**config.mk**
```make
export PLATFORM = ihp-sg13g2
export DESIGN_NAME = mem_io_bridge_flat
export DESIGN_NICKNAME = d
export VERILOG_FILES = /design/src/rtl/mem_io_bridge_if.sv /design/src/rtl/mem_io_bridge.sv /design/src/flat_wrapper.sv
export SDC_FILE = /design/constraint.sdc
export NUM_CORES = 1
export LEC_CHECK = 0
export ABC_AREA = 1
export BUFFER_PORTS_ARGS = -buffer_cell sg13g2_buf_2
export CAP_MARGIN = 10
export CORE_MARGIN = 20
export CORE_UTILIZATION = 45
export DETAILED_ROUTE_END_ITERATION = 10
export GPL_TIMING_DRIVEN = 1
export PLACE_DENSITY = 0.67
export SYNTH_ARGS = -nofsm -noshare
export SYNTH_HDL_FRONTEND = slang
export SYNTH_SLANG_ARGS = --single-unit
```
**constraint.sdc**
```tcl
create_clock -name clk -period 8.6 [get_ports clk]
set_input_delay 1.72 -clock clk [delete_from_list [all_inputs] [get_ports clk]]
set_output_delay 1.72 -clock clk [all_outputs]
set_load 0.02 [all_outputs]
```
**src/rtl/mem_io_bridge_if.sv**
```systemverilog
// Core-side byte bus between the cpu and the memory/IO bridge.
// The core drives address/data/direction; the bridge returns read data and rdy.
interface mem_io_bridge_if;
  logic [31:0] cpu_a;
  logic [7:0]  cpu_dout;
  logic        cpu_wr;
  logic [7:0]  cpu_din;
  logic        cpu_rdy;

  modport master (
    output cpu_a, cpu_dout, cpu_wr,
    input  cpu_din, cpu_rdy
  );

  modport slave (
    input  cpu_a, cpu_dout, cpu_wr,
    output cpu_din, cpu_rdy
  );
endinterface

```
**src/rtl/mem_io_bridge.sv**
```systemverilog
// Memory/IO bridge: decodes core accesses to RAM or the I/O page (uart rx/tx,
// cycle counter, program-stop flag) and stalls the core while the tx FIFO is full.
module mem_io_bridge #(
  parameter int TX_DEPTH_LOG2 = 3,
  parameter int RAM_ADDR_W    = 17
) (
  input  logic                  clk,
  input  logic                  rst,
  mem_io_bridge_if.slave        cpu,
  output logic [RAM_ADDR_W-1:0] ram_a,
  output logic                  ram_we,
  output logic [7:0]            ram_wdata,
  input  logic [7:0]            ram_rdata,
  input  logic                  rx_valid,
  input  logic [7:0]            rx_data,
  output logic                  rx_pop,
  output logic [7:0]            tx_data,
  output logic                  tx_valid,
  input  logic                  tx_ready,
  output logic                  program_finish
);

  typedef enum logic [1:0] {
    SRC_RAM,
    SRC_RX,
    SRC_CNT,
    SRC_ZERO
  } rdSrcT;

  localparam int Depth = 1 << TX_DEPTH_LOG2;
  localparam logic [TX_DEPTH_LOG2:0] FullCount = (TX_DEPTH_LOG2 + 1)'(Depth);

  logic isIo;
  logic hitData;
  logic hitCnt;
  logic rdAccept;
  logic wrAccept;
  logic stopWrite;
  logic latchCnt;
  logic txPush;
  logic txPop;
  logic txFull;
  logic [7:0] pushByte;
  logic unusedAddrBits;

  rdSrcT rdSrc;
  rdSrcT nextSrc;
  logic [1:0]  rdLane;
  logic [7:0]  rxByte;
  logic [31:0] snapshot;
  logic [31:0] cycleCount;
  logic        finishFlag;

  logic [7:0]               txMem [Depth];
  logic [TX_DEPTH_LOG2-1:0] wrPtr;
  logic [TX_DEPTH_LOG2-1:0] rdPtr;
  logic [TX_DEPTH_LOG2:0]   txCount;

  // Only address bits [17:0] take part in decoding.
  assign unusedAddrBits = ^cpu.cpu_a[31:18];

  assign isIo     = (cpu.cpu_a[17:16] == 2'b11);
  assign hitData  = isIo && (cpu.cpu_a[15:0] == 16'h0000);
  assign hitCnt   = isIo && (cpu.cpu_a[15:2] == 14'h0001);
  assign txFull   = (txCount == FullCount);

  assign cpu.cpu_rdy = !rst && !txFull;
  assign rdAccept    = cpu.cpu_rdy && !cpu.cpu_wr;
  assign wrAccept    = cpu.cpu_rdy && cpu.cpu_wr;

  assign stopWrite = wrAccept && hitCnt && (cpu.cpu_a[1:0] == 2'b00);
  assign latchCnt  = rdAccept && hitCnt && (cpu.cpu_a[1:0] == 2'b00);
  assign txPush    = (wrAccept && hitData && (cpu.cpu_dout != 8'h00)) || stopWrite;
  assign pushByte  = stopWrite ? 8'h00 : cpu.cpu_dout;
  assign txPop     = tx_valid && tx_ready;

  assign ram_a     = cpu.cpu_a[RAM_ADDR_W-1:0];
  assign ram_wdata = cpu.cpu_dout;
  assign ram_we    = cpu.cpu_wr && !isIo && cpu.cpu_rdy;

  assign rx_pop         = rdAccept && hitData && rx_valid;
  assign tx_valid       = (txCount != '0);
  assign tx_data        = txMem[rdPtr];
  assign program_finish = finishFlag;

  // Writes and reads of unmapped I/O fall through to the zero source.
  always_comb begin
    nextSrc = SRC_ZERO;
    if (rdAccept) begin
      if (!isIo) begin
        nextSrc = SRC_RAM;
      end else if (hitData && rx_valid) begin
        nextSrc = SRC_RX;
      end else if (hitCnt) begin
        nextSrc = SRC_CNT;
      end
    end
  end

  always_comb begin
    cpu.cpu_din = 8'h00;
    case (rdSrc)
      SRC_RAM: cpu.cpu_din = ram_rdata;
      SRC_RX:  cpu.cpu_din = rxByte;
      SRC_CNT: begin
        case (rdLane)
          2'd0:    cpu.cpu_din = snapshot[7:0];
          2'd1:    cpu.cpu_din = snapshot[15:8];
          2'd2:    cpu.cpu_din = snapshot[23:16];
          default: cpu.cpu_din = snapshot[31:24];
        endcase
      end
      default: cpu.cpu_din = 8'h00;
    endcase
  end

  // Read source is held while the core is frozen so its pending result stays put.
  always_ff @(posedge clk or posedge rst) begin
    if (rst) begin
      rdSrc    <= SRC_ZERO;
      rdLane   <= 2'd0;
      rxByte   <= 8'h00;
      snapshot <= 32'h0;
    end else if (cpu.cpu_rdy) begin
      rdSrc  <= nextSrc;
      rdLane <= cpu.cpu_a[1:0];
      if (rx_pop) begin
        rxByte <= rx_data;
      end
      if (latchCnt) begin
        snapshot <= cycleCount;
      end
    end
  end

  always_ff @(posedge clk or posedge rst) begin
    if (rst) begin
      cycleCount <= 32'h0;
      finishFlag <= 1'b0;
    end else begin
      cycleCount <= cycleCount + 32'd1;
      if (stopWrite) begin
        finishFlag <= 1'b1;
      end
    end
  end

  // Storage is cleared too, so tx_data reads zero out of reset.
  always_ff @(posedge clk or posedge rst) begin
    if (rst) begin
      wrPtr   <= '0;
      rdPtr   <= '0;
      txCount <= '0;
      for (int i = 0; i < Depth; i++) begin
        txMem[i] <= 8'h00;
      end
    end else begin
      if (txPush) begin
        txMem[wrPtr] <= pushByte;
        wrPtr        <= wrPtr + 1'b1;
      end
      if (txPop) begin
        rdPtr <= rdPtr + 1'b1;
      end
      case ({txPush, txPop})
        2'b10:   txCount <= txCount + 1'b1;
        2'b01:   txCount <= txCount - 1'b1;
        default: txCount <= txCount;
      endcase
    end
  end

endmodule
```
**src/flat_wrapper.sv**
```systemverilog
// flat-port wrapper written by rule: the top's interface ports become plain ports
module mem_io_bridge_flat 
#(
  parameter int TX_DEPTH_LOG2 = 3,
  parameter int RAM_ADDR_W    = 17
)
  (clk, rst, ram_a, ram_we, ram_wdata, ram_rdata, rx_valid, rx_data, rx_pop, tx_data, tx_valid, tx_ready, program_finish, cpu_cpu_a, cpu_cpu_dout, cpu_cpu_wr, cpu_cpu_din, cpu_cpu_rdy);
  mem_io_bridge_if cpu_i ();
  input  logic clk;
  input  logic rst;
  output logic [RAM_ADDR_W-1:0] ram_a;
  output logic ram_we;
  output logic [7:0] ram_wdata;
  input  logic [7:0] ram_rdata;
  input  logic rx_valid;
  input  logic [7:0] rx_data;
  output logic rx_pop;
  output logic [7:0] tx_data;
  output logic tx_valid;
  input  logic tx_ready;
  output logic program_finish;
  input wire logic [$bits(cpu_i.cpu_a)-1:0] cpu_cpu_a;
  input wire logic [$bits(cpu_i.cpu_dout)-1:0] cpu_cpu_dout;
  input wire logic [$bits(cpu_i.cpu_wr)-1:0] cpu_cpu_wr;
  output wire logic [$bits(cpu_i.cpu_din)-1:0] cpu_cpu_din;
  output wire logic [$bits(cpu_i.cpu_rdy)-1:0] cpu_cpu_rdy;
  assign cpu_i.cpu_a = cpu_cpu_a;
  assign cpu_i.cpu_dout = cpu_cpu_dout;
  assign cpu_i.cpu_wr = cpu_cpu_wr;
  assign cpu_cpu_din = cpu_i.cpu_din;
  assign cpu_cpu_rdy = cpu_i.cpu_rdy;
  mem_io_bridge #(.TX_DEPTH_LOG2(TX_DEPTH_LOG2), .RAM_ADDR_W(RAM_ADDR_W)) u_core (.clk(clk), .rst(rst), .cpu(cpu_i), .ram_a(ram_a), .ram_we(ram_we), .ram_wdata(ram_wdata), .ram_rdata(ram_rdata), .rx_valid(rx_valid), .rx_data(rx_data), .rx_pop(rx_pop), .tx_data(tx_data), .tx_valid(tx_valid), .tx_ready(tx_ready), .program_finish(program_finish));
endmodule
```
Yosys cells after proc, flatten, opt, wreduce, memory -nomap -nowiden

Cells that the tools add are included.

Bits in registers: 151
Latch bits: 0
RAM bits: 0
ROM bits: 0
Input bits: 61
Output and inout port bits: 46
Word-level logic and storage cells: 82
Memories: 0

Add/subtract/negate cells: 5
Multiply operators: 0
Div/mod/pow operators: 0
$lt $le $gt $ge: 3
Equality and inequality tests: 9
Shift operators: 0
Multiplexer cells: 14
Bitwise gates (word level): 2
Reductions and logical operators: 32

Operators by type and width:

| operator                | number |
|---|---|
| $bwmux W64              | 1 |
| $pmux W8 S3             | 2 |
| $add A32 B1 Y32 const B | 1 |
| $mux W8                 | 4 |
| $bmux W8 S3             | 1 |
| $demux W8 S3            | 1 |
| $logic_and A1 B1 Y1     | 18 |
| $logic_not A16 Y1       | 1 |
| $eq A14 B1 Y1 const B   | 1 |
| $eq A2 B2 Y1 const B    | 4 |
| $ge A4 B4 Y1 const B    | 2 |
| $not A3 Y4              | 2 |
| $pmux W4 S2             | 1 |
| $reduce_bool A8 Y1      | 1 |
| $add A3 B1 Y3 const B   | 2 |
| $eq A2 B1 Y1 const B    | 3 |
| $logic_not A2 Y1        | 3 |
| $mux W2                 | 3 |
| $add A4 B1 Y4 const B   | 1 |
| $eq A4 B4 Y1 const B    | 1 |
| $logic_not A1 Y1        | 4 |
| $lt A4 B1 Y1 const B    | 1 |
| $reduce_and A2 Y1       | 2 |
| $reduce_bool A4 Y1      | 1 |
| other kinds (4)         | 4 |

Longest topological paths before layout

Gate-level depths: netlist of the first run.

Depth after elaboration: 9
Gate-level depth with buffers: 15
Gate-level depth less buffers: 14

Worst setup path before layout of the first run

OpenSTA, ideal clock, no wires.

Kind: input to output
Start: input rst
End: output rx_pop
Arrival time: 2,445 ps
Data required time: 6,880 ps
Slack: 4,435 ps
Stages on the path: 4
Path buffers: 0
Path through: a21oi_1 -> inv_1 -> nor2_1 -> and3_1

Cells in the longest elaborated chain, start to end: 5

RTL lines:

| what                              | line                | RTL |
|---|---|---|
| start, declared                   | flat_wrapper.sv:10  | `input logic rst;` |
| $logic_not A1 Y1                  | mem_io_bridge.sv:67 | `assign cpu.cpu_rdy = !rst && !txFull;` |
| $logic_and A1 B1 Y1               | mem_io_bridge.sv:67 |  |
| $logic_and A1 B1 Y1               | mem_io_bridge.sv:68 | `assign rdAccept = cpu.cpu_rdy && !cpu.cpu_wr;` |
| $logic_and A1 B1 Y1 (2 in series) | mem_io_bridge.sv:81 | `assign rx_pop = rdAccept && hitData && rx_valid;` |
| end, declared                     | flat_wrapper.sv:17  | `output logic rx_pop;` |

Every way passes these cells.

Final worst setup path of the first run

Same ends and word-level chain as after synthesis.

==> impl_metrics.py, run 1 <==
metrics = {
    "clock_network": {
        "cts_setup_buffers": 0,
        "cts_hold_buf": 0,
        "clock-sinks": 151,
        "root_buffer": "buf_8",
        "clock_latency_ps": 370,
        "cts_tree": "built",
        "numCtsBuffers": 49,
        "htreeDepth": 5,
        "cts_resized": 0,
        "path_clk_slew_ps": 20,
        "clockBufferDepth": 3,
    },
    "worst_setup_path": {
        "worstSetupPathType": "input pin to output port",
        "cp_slowest_cell": "a21oi_1",
        "rr_worst_depth": 12,
        "cp_cell_sequence": "buf_2 -> a21oi_1 -> inv_1 -> nor2_1 -> and3_1 -> buf_2",
        "endpoint_kind": "output port",
        "cpPeakStageDelay_ps": 270,
        "arrival_ps": 2600,
        "crit_fanout": 8,
        "worst_path_most_repeated_cell": "buf_2",
        "startpoint_type": "input pin",
        "cp.required_ps": 6880,
    },
    "power_and_ir_drop": {
        "peakVddDrop_v": 0.00151,
        "p_leak_nw": 859,
        "pwr_density_cell_nw_per_um2": 132,
    },
    "yosys": {
        "ys_seq_area_share_pct": 58.5,
        "avgSynthCellArea_um2": 17.3,
        "synth_warnings": 1,
        "yosysUniqueCellTypes": 26,
        "synthesis.area_um2": 12600,
        "ys_ff_latch": 151,
        "netlist_instances": 733,
        "synth_fp_nets": 794,
    },
    "run": {
        "maxCapViolCount": 0,
    },
    "final_layout": {
        "final_common_cell": "nand2_1",
        "layout_common_cells": "nand2_1 (156), dfrbpq_1 (151), o21ai_1 (97), buf_2 (92)",
        "drive_above_1_share_pct": 16.7,
        "design_area_um2": 15100,
        "antenna_cells": 0,
        "area_delta_synth_final_pct": 19.0,
        "nets": 940,
        "fillers": 1430,
    },
    "route": {
        "drt_pass1_iterations": 4,
        "vias_per_cell": 6.38,
        "wirelength_um": 24100,
        "drc": 0,
        "postRouteAntennaNets": 0,
        "drt_iter0_markers": 298,
        "vias": 5657,
        "wl_per_cell_um": 27.2,
    },
    "grt": {
        "track_usage_pct": 7.67,
        "overflow": 0,
        "antenna_found_initial": 0,
        "grt_pass1_wl_um": 38300,
        "grt_max_degree": 17,
        "grt_pass1_vias": 5890,
    },
    "timing": {
        "finalSetupViolCount": 0,
        "slew_headroom_pct": 85.5,
        "fin_setup_tns_ps": 0,
        "hold_violations": 0,
        "fanout_violations": 1,
        "min_period_over_period_pct": 50.3,
        "fmax_mhz": 231,
        "rsz0062_at_grt": "no",
        "maxSlewViolCount": 0,
        "min_period_ps": 4320,
        "clock_skew_ps": 7.34,
        "worstMarginPinSlew_ps": 363,
    },
    "floorplanning": {
        "rows": 43,
        "die_w_um": 208,
        "fp.dieH_um": 208,
        "die-area_um2": 43100,
        "core_um2": 27200,
        "start_util_pct": 46.6,
        "tap_cells": 0,
        "io_pins": 107,
    },
    "run_status": {
        "failed_checks": "fanout limit",
        "status": "complete, but fails checks",
    },
    "hold_path": {
        "whs_path_depth": 1,
        "hold_class": "register to register",
    },
    "place": {
        "port_buffers": 92,
        "placed_area_um2": 13500,
        "hpwl_um": 18300,
        "gp_congestion": 0.453,
    },
}
## critical path, delay by kind of cell
family | cells | cell delay (ps)
and+or+nand+nor | 2 | 330
buffers and inverters | 3 | 290
AOI/OAI and AO/OA | 1 | 270
## where the power goes
group          internal (mW)  switching [mW]
registers              0.976          0.0154
clock network          0.554           0.240
logic                 0.0740           0.133
## path summary, 6_finish.rpt
kind	from	slack (ps)	endpoint
setup / recovery	rst	4280	rx_pop
hold / removal	u_core.cycleCount[2]	280	u_core.cycleCount[2]
setup reg to reg	u_core.cycleCount[1]	5750	u_core.cycleCount[29]
hold reg to reg	u_core.cycleCount[2]	280	u_core.cycleCount[2]
max in group asynchronous	rst	6010	u_core.snapshot[29]
min in group asynchronous	rst	1810	u_core.wrPtr[0]
## final cells by class
| class | instances | area (um2) | area share [%] |
|---|---|---|---|
| Clock inverter | 9 | 49.0 | 0.325 |
| Clock buffer | 49 | 1500 | 9.99 |
| Multi-Input combinational cell | 476 | 4570 | 30.4 |
| Timing Repair Buffer | 151 | 1260 | 8.39 |
| Sequential cell | 151 | 7400 | 49.1 |
| Inverter | 50 | 272 | 1.81 |
## synthesized netlist by cell type
library cell  instances  share of area, %
o21ai_1              97               7.0
and3_1                1              0.10
a21oi_1              25               1.8
nand2_1             156               9.0
inv_1                50               2.2
nand3b_1              1              0.10
nand2_2               1             0.086
a22oi_1              27               2.3
xor2_1                7              0.80
nor2_1               24               1.4
and2_1                3              0.22
nand3_1              24               1.7
buf_1                56               3.2
a221oi_1             12               1.4
nor3_2                5              0.65
nor2b_1              10              0.72
mux2_2                1              0.16
nand2b_1             13              0.93
a21o_1                5              0.50
dfrbpq_1            151                58
mux2_1               25               3.6
nor4_1                6              0.52
or2_1                 1             0.072
xnor2_1              19               2.2
nand4_1               8              0.69
nor3_1                5              0.36
## sequential cells by signal (all words and copies together), names as in the netlist
name	cells
u_core.cycleCount	32
u_core.program_finish	1
u_core.rdLane	2
u_core.rdPtr	3
u_core.rdSrc	2
u_core.rxByte	8
u_core.snapshot	32
u_core.txCount	4
u_core.txMem	64
u_core.wrPtr	3
## cell families (layout without fill, tap and decap cells)
| family | count (synthesis) | count (layout) | synth area share [%] |
|---|---|---|---|
| AO/OA/AOI/OAI | 166 | 166 | 12.9 |
| XOR/XNOR | 26 | 26 | 2.98 |
| buffers and inverters | 106 | 259 | 5.36 |
| flip-flops | 151 | 151 | 58.5 |
| multiplexers | 26 | 26 | 3.74 |
| AND/OR/NAND/NOR | 258 | 258 | 16.5 |
## through the flow
stage | hold WS (ps) | instances | power [mW] | util (%) | worst slack [ps]
4_1_cts | 281 | 886 | 2.00 | 55.5 | 4270
5_1_grt | 295 | 886 | 2.06 | 55.5 | 4190
6_report | 279 | 886 | 1.99 | 55.5 | 4280
3_3_place_gp | 272 | 828 | 1.20 | 49.7 | 4330
3_5_place_dp | 276 | 828 | 1.21 | 49.7 | 4280
2_1_floorplan | 260 | 733 | 1.13 | - | 4100
## metal layers
| layer | wire length [um] | up-vias | global-route usage, % |
|---|---|---|---|
| Metal1 | - | 2880 | - |
| Metal3 | 9470 | 102 | 11.0 |
| Metal5 | 8 | - | 0 |
| Metal4 | 586 | 3 | 0.187 |
| Metal2 | 14000 | 2672 | 20.6 |
Note: power is estimated with default switching activity, not from simulation.
==> inputs of run 2 (changes only) <==
ABC_AREA = 0   (was 1)
PLACE_DENSITY = 0.66   (was 0.67)
clock period = 4.5 ns   (was 8.6 ns; I/O delays follow)
==> run 2 against run 1 <==
Net effect:
- the run still ends with fanout limit unresolved
- sequential share of layout area shrank 1.1 points
- wire length down 4.6%
- clock power up 91%
==> impl_metrics.py, run 2 <==
metrics = {
    "run_status": {
        "status": "complete, but fails checks",
        "failed_checks": "fanout limit",
    },
    "power_and_ir_drop": {
        "pwr_density_cell_nw_per_um2": 246,
        "internal-power_mw": 3.16,
        "p_leak_nw": 997,
        "swShare_pct": 16.8,
        "pwr-share-clk_pct": 40.0,
        "switching_power_mw": 0.639,
        "power_mw": 3.80,
        "peakVddDrop_v": 0.00304,
        "combPwrFrac_pct": 10.4,
        "p_seq_share_pct": 49.6,
    },
    "timing": {
        "worstMarginPinSlew_ps": 961,
        "hold_violations": 0,
        "fanout_violations": 1,
        "rsz0062_at_grt": "no",
        "min_period_over_period_pct": 63.9,
        "clock_skew_ps": 6.05,
        "fmax_mhz": 348,
        "min_period_ps": 2880,
        "maxSlewViolCount": 0,
        "finalSetupViolCount": 0,
        "slew_headroom_pct": 61.7,
        "fin_setup_tns_ps": 0,
    },
    "worst_setup_path": {
        "startpoint_type": "input pin",
        "endpoint_kind": "output port",
        "rr_worst_depth": 9,
        "worstSetupPathType": "input pin to output port",
        "crit_fanout": 7,
        "arrival_ps": 1980,
        "cp.required_ps": 3600,
        "regToRegEndpoint": "u_core.snapshot[9]",
        "rr_startpoint": "u_core.txCount[1]",
        "r2r_slack_ps": 2550,
    },
    "route": {
        "drc": 0,
        "drt_pass1_iterations": 4,
        "wirelength_um": 23000,
        "postRouteAntennaNets": 0,
        "drt_iter0_markers": 189,
        "wl_per_cell_um": 33.1,
        "vias": 4568,
        "vias_per_cell": 6.57,
    },
    "place": {
        "hpwl_um": 16900,
        "dp.cells": 637,
        "port_buffers": 92,
        "gp_congestion": 0.509,
        "placed_area_um2": 13900,
    },
    "yosys": {
        "synth-xor-area-share_pct": 4.05,
        "yosysMostFrequentCell": "dfrbpq_1",
        "yosysUniqueCellTypes": 34,
        "ys_ff_latch": 151,
        "synthesis.area_um2": 13600,
        "synthFlopType": "dfrbpq_1",
        "synth_comb_area_leader": "multiplexers",
        "netlist_top_cells_area": "dfrbpq_1 (54%), mux2_1 (17%), mux4_1 (6.7%), buf_8 (3.5%), xnor2_1 (2.9%)",
        "yosysTopAreaCellShare_pct": 54.4,
        "synth-simple-area-share_pct": 9.36,
        "ys_seq_area_share_pct": 54.4,
        "netlist_top_cells_count": "dfrbpq_1 (151), mux2_1 (127), buf_1 (38)",
        "yosys.area.top_type": "dfrbpq_1",
        "synthMuxAreaShare_pct": 23.7,
        "netlist_instances": 571,
        "synth_fp_nets": 632,
        "synth_compound_area_share_pct": 1.29,
        "avgSynthCellArea_um2": 23.8,
        "synth_warnings": 1,
    },
    "floorplanning": {
        "die-area_um2": 45800,
        "io_pins": 107,
        "rows": 45,
        "core_um2": 29500,
        "fp.dieH_um": 214,
        "tap_cells": 0,
        "die_w_um": 214,
        "start_util_pct": 46.2,
    },
    "final_layout": {
        "nets": 749,
        "final_common_cell": "dfrbpq_1",
        "largest_register": "u_core.txMem",
        "largest_reg_flops": 64,
        "antenna_cells": 0,
        "layout_common_cells": "dfrbpq_1 (151), mux2_1 (127), buf_2 (92), buf_1 (45), buf_8 (33)",
        "design_area_um2": 15400,
        "area_delta_synth_final_pct": 13.3,
        "drive_above_1_share_pct": 22.3,
        "final_cells": 695,
        "top_regs": "u_core.txMem x64, u_core.cycleCount x32, u_core.snapshot x32",
    },
    "hold_path": {
        "min_to": "u_core.rdPtr[2]",
        "whs_path_depth": 1,
        "hp-start": "u_core.rdPtr[2]",
        "hold_class": "register to register",
    },
    "clock_network": {
        "cts_resized": 0,
        "cts_hold_buf": 0,
        "numCtsBuffers": 49,
        "htreeDepth": 5,
        "cts_tree": "built",
        "path_clk_slew_ps": 20,
        "clock-sinks": 151,
        "clockBufferDepth": 3,
        "clock_latency_ps": 370,
        "root_buffer": "buf_8",
        "cts_setup_buffers": 0,
    },
    "grt": {
        "grt_pass1_vias": 5096,
        "antenna_found_initial": 0,
        "overflow": 0,
        "grt_pass1_wl_um": 36000,
        "grt_max_degree": 17,
        "track_usage_pct": 6.85,
    },
    "run": {
        "maxCapViolCount": 0,
    },
}
[run 2: metrics by stage]
stage | util [%] | setup slack [ps] | hold slack (ps)
2_1_floorplan | - | 819 | 256
3_3_place_gp | 47.0 | 1650 | 266
5_1_grt | 52.3 | 1530 | 302
4_1_cts | 52.3 | 1620 | 281
6_report | 52.3 | 1620 | 276
3_5_place_dp | 47.0 | 1630 | 274
[run 2: how the worst max path moves through the flow]
stage                 startpoint                    to  slack, ps  depth (start not counted)
floorplan                    rst  u_core.cycleCount[0]        820                          1
global placement    cpu_cpu_a[5]                rx_pop       1650                          7
detailed placement  cpu_cpu_a[5]                rx_pop       1630                          7
CTS                 cpu_cpu_a[5]                rx_pop       1620                          7
global route        cpu_cpu_a[5]                rx_pop       1530                          7
finish              cpu_cpu_a[5]                rx_pop       1620                          7
[run 2: logic make-up after synthesis]
kind of cell,count (synthesis)
AOI/OAI and AO/OA,17
xor gates and xnor gates,38
buffers and inverters,86
DFF,151
muxes,151
and+or+nand+nor,128
[run 2: per-layer routing]
metal | routed length (um) | global-route usage (%) | part of all wire (%)
Metal3 | 10600 | 11.3 | 46
Metal2 | 12000 | 16.4 | 52
Metal5 | 0 | 0 | 0
Metal4 | 290 | 0.195 | 1.3
[run 2: final cells by class]
type	count	area [um2]
Inverter	15	83.5
Clock buffer	49	1500
Clock inverter	9	49.0
Sequential cell	151	7400
Multi-Input combinational cell	334	5220
Fill cell	1524	14100
Timing Repair Buffer	137	1160
[run 2: power groups by stage]
stage / Clock [mW] / Combinational, mW / Sequential (mW)
2_1_floorplan: 0 / 0.350 / 1.89
3_3_place_gp: 0 / 0.392 / 1.90
3_5_place_dp: 0 / 0.397 / 1.90
4_1_cts: 1.53 / 0.396 / 1.88
5_1_grt: 1.60 / 0.417 / 1.89
6_report: 1.52 / 0.394 / 1.88
[run 2: critical path, stage by stage]
cell	delay [ps]
buf_2	70
nor4_2	160
and4_1	280
and4_1	210
nand3b_1	180
inv_1	70
buf_2	110
==> inputs of run 3 (changes only) <==
ABC_AREA = 1   (was 0)
PLACE_DENSITY = 0.67   (was 0.66)
clock period = 2.7 ns   (was 4.5 ns; I/O delays follow)
==> run 3 against run 2 <==
Net effect:
- the run still ends with fanout limit unresolved
- sequential share of layout area grew 0.75 points
- register-to-register slack got worse by 2300 ps
- critical path type is now register to register
- wire length rose by 6.8%
- combinational power up 73%
- highest routed layer is now Metal5
- non-clock buffer count grew 26
- worst setup slack got worse by 1300 ps
- clock skew about the same
- design area down 1.5%
- die area down 5.8%
==> impl_metrics.py, run 3 (synthesis results as in run 1) <==
metrics = {
    "timing": {
        "maxSlewViolCount": 0,
        "clock_skew_ps": 5.65,
        "fin_setup_tns_ps": 0,
        "slew_headroom_pct": 85.4,
        "finalSetupViolCount": 0,
        "worstMarginPinSlew_ps": 367,
        "rsz0062_at_grt": "no",
        "min_period_ps": 2420,
        "min_period_over_period_pct": 89.6,
        "fanout_violations": 1,
        "fmax_mhz": 413,
        "hold_violations": 0,
    },
    "clock_network": {
        "numCtsBuffers": 49,
        "clockBufferDepth": 3,
        "path_clk_slew_ps": 20,
        "htreeDepth": 5,
        "cts_tree": "built",
        "clock_latency_ps": 370,
        "clock-sinks": 151,
        "root_buffer": "buf_8",
    },
    "route": {
        "wl_per_cell_um": 27.3,
        "postRouteAntennaNets": 0,
        "drt_iter0_markers": 346,
        "drc": 0,
        "vias_per_cell": 6.52,
        "drt_pass1_iterations": 4,
        "wirelength_um": 24500,
        "vias": 5851,
    },
    "worst_setup_path": {
        "worstSetupPathType": "register to register",
        "startpoint_type": "register",
        "endpoint_kind": "register",
        "cp.required_ps": 2950,
        "arrival_ps": 2670,
        "crit_fanout": 7,
    },
    "hold_path": {
        "hold_class": "register to register",
    },
    "final_layout": {
        "layout_common_cells": "nand2_1 (156), dfrbpq_1 (151), o21ai_1 (97), buf_2 (96), buf_1 (65)",
        "final_common_cell": "nand2_1",
        "antenna_cells": 0,
        "drive_above_1_share_pct": 17.3,
        "nets": 952,
        "top_regs": "u_core.txMem x64, u_core.cycleCount x32, u_core.snapshot x32",
        "largest_register": "u_core.txMem",
        "fillers": 1431,
        "area_delta_synth_final_pct": 20.0,
        "largest_reg_flops": 64,
    },
    "run_status": {
        "status": "complete, but fails checks",
        "failed_checks": "fanout limit",
    },
    "grt": {
        "grt_pass1_wl_um": 38700,
        "grt.busiest_layer": "Metal2",
        "grt_max_degree": 17,
        "grt_pass1_vias": 5840,
        "metal2_usage_pct": 21.5,
        "metal3_usage_pct": 10.8,
        "track_usage_pct": 7.79,
        "antenna_found_initial": 0,
        "metal4_usage_pct": 0.146,
        "overflow": 0,
    },
    "floorplanning": {
        "tap_cells": 0,
        "rows": 43,
        "io_pins": 107,
        "die_w_um": 208,
        "die-area_um2": 43100,
        "start_util_pct": 46.6,
        "core_um2": 27200,
        "fp.dieH_um": 208,
    },
    "power_and_ir_drop": {
        "peakVddDrop_v": 0.00379,
        "p_leak_nw": 851,
        "power_mw": 6.36,
        "pwr_density_cell_nw_per_um2": 419,
    },
    "place": {
        "port_buffers": 92,
        "hpwl_um": 18600,
        "gp_congestion": 0.453,
    },
    "run": {
        "maxCapViolCount": 0,
    },
}
## run 3: cell count changes in the layout (fill, tap and decap cells not counted), moves of 13 or more
cell and change:
mux2_1 -102, mux4_1 -24, a22oi_1 +27, o21ai_1 +86
a21oi_1 +23, nand2_1 +124, buf_1 +20, inv_1 +35
nand3_1 +13
## run 3: layout make-up
cell class / instances / area, um2 / area share, %
Multi-Input combinational cell: 476 / 4570 / 30.1
Inverter: 50 / 274 / 1.80
Clock inverter: 9 / 49.0 / 0.323
Timing Repair Buffer: 163 / 1380 / 9.10
Clock buffer: 49 / 1500 / 9.91
Sequential cell: 151 / 7400 / 48.7
## run 3: path summary, 6_finish.rpt
kind                                               to  depth (start not counted)             startpoint  slack (ps)
worst max-delay path            u_core.cycleCount[29]                         13   u_core.cycleCount[1]         280
worst min-delay path            u_core.cycleCount[25]                          1  u_core.cycleCount[25]         280
worst max register to register  u_core.cycleCount[29]                         13   u_core.cycleCount[1]         280
worst min register to register  u_core.cycleCount[25]                          1  u_core.cycleCount[25]         280
max in group asynchronous            u_core.txMem[58]                          5                    rst        1490
min in group asynchronous          u_core.snapshot[8]                          2                    rst         480
## run 3: per-layer routing
| layer | wire [um] | vias to the layer above |
|---|---|---|
| Metal3 | 9370 | 182 |
| Metal2 | 14200 | 2763 |
| Metal1 | - | 2904 |
| Metal5 | 12 | - |
| Metal4 | 965 | 2 |
## run 3: critical path, cell delays in order, from the launching register on
cell and delay, ps:
dfrbpq_1 210, nand2_2 100, nor3_2 190, nand4_1 270, nor3_2 140, nand4_1 200, nor3_2 180, nand4_1 240
nor3_2 130, nand4_1 190, nor3_2 150, buf_8 110, nand3_1 90, nor2b_1 100
## run 3: repair_timing
item | CTS | global route
endpoints found under the setup margin | 0 | 3
hold buffers | 0 | 0
setup buffers | 0 | 1
endpoints found under the hold margin | 0 | 0
gates resized for setup | 0 | 0
## run 3: power breakdown
group / internal (mW) / switching (mW)
registers: 3.11 / 0.0432
logic: 0.240 / 0.440
clock network: 1.76 / 0.765
total: 5.11 / 1.25
## run 3: metrics by stage
stage	instances	worst slack, ps	instance area, um2	util [%]	hold WS (ps)
3_5_place_dp	839	212	13600	50.1	276
5_1_grt	898	23.2	15200	55.9	289
2_1_floorplan	733	463	12700	-	260
4_1_cts	897	170	15200	55.8	282
6_report	898	280	15200	55.9	278
3_3_place_gp	839	307	13600	50.1	270
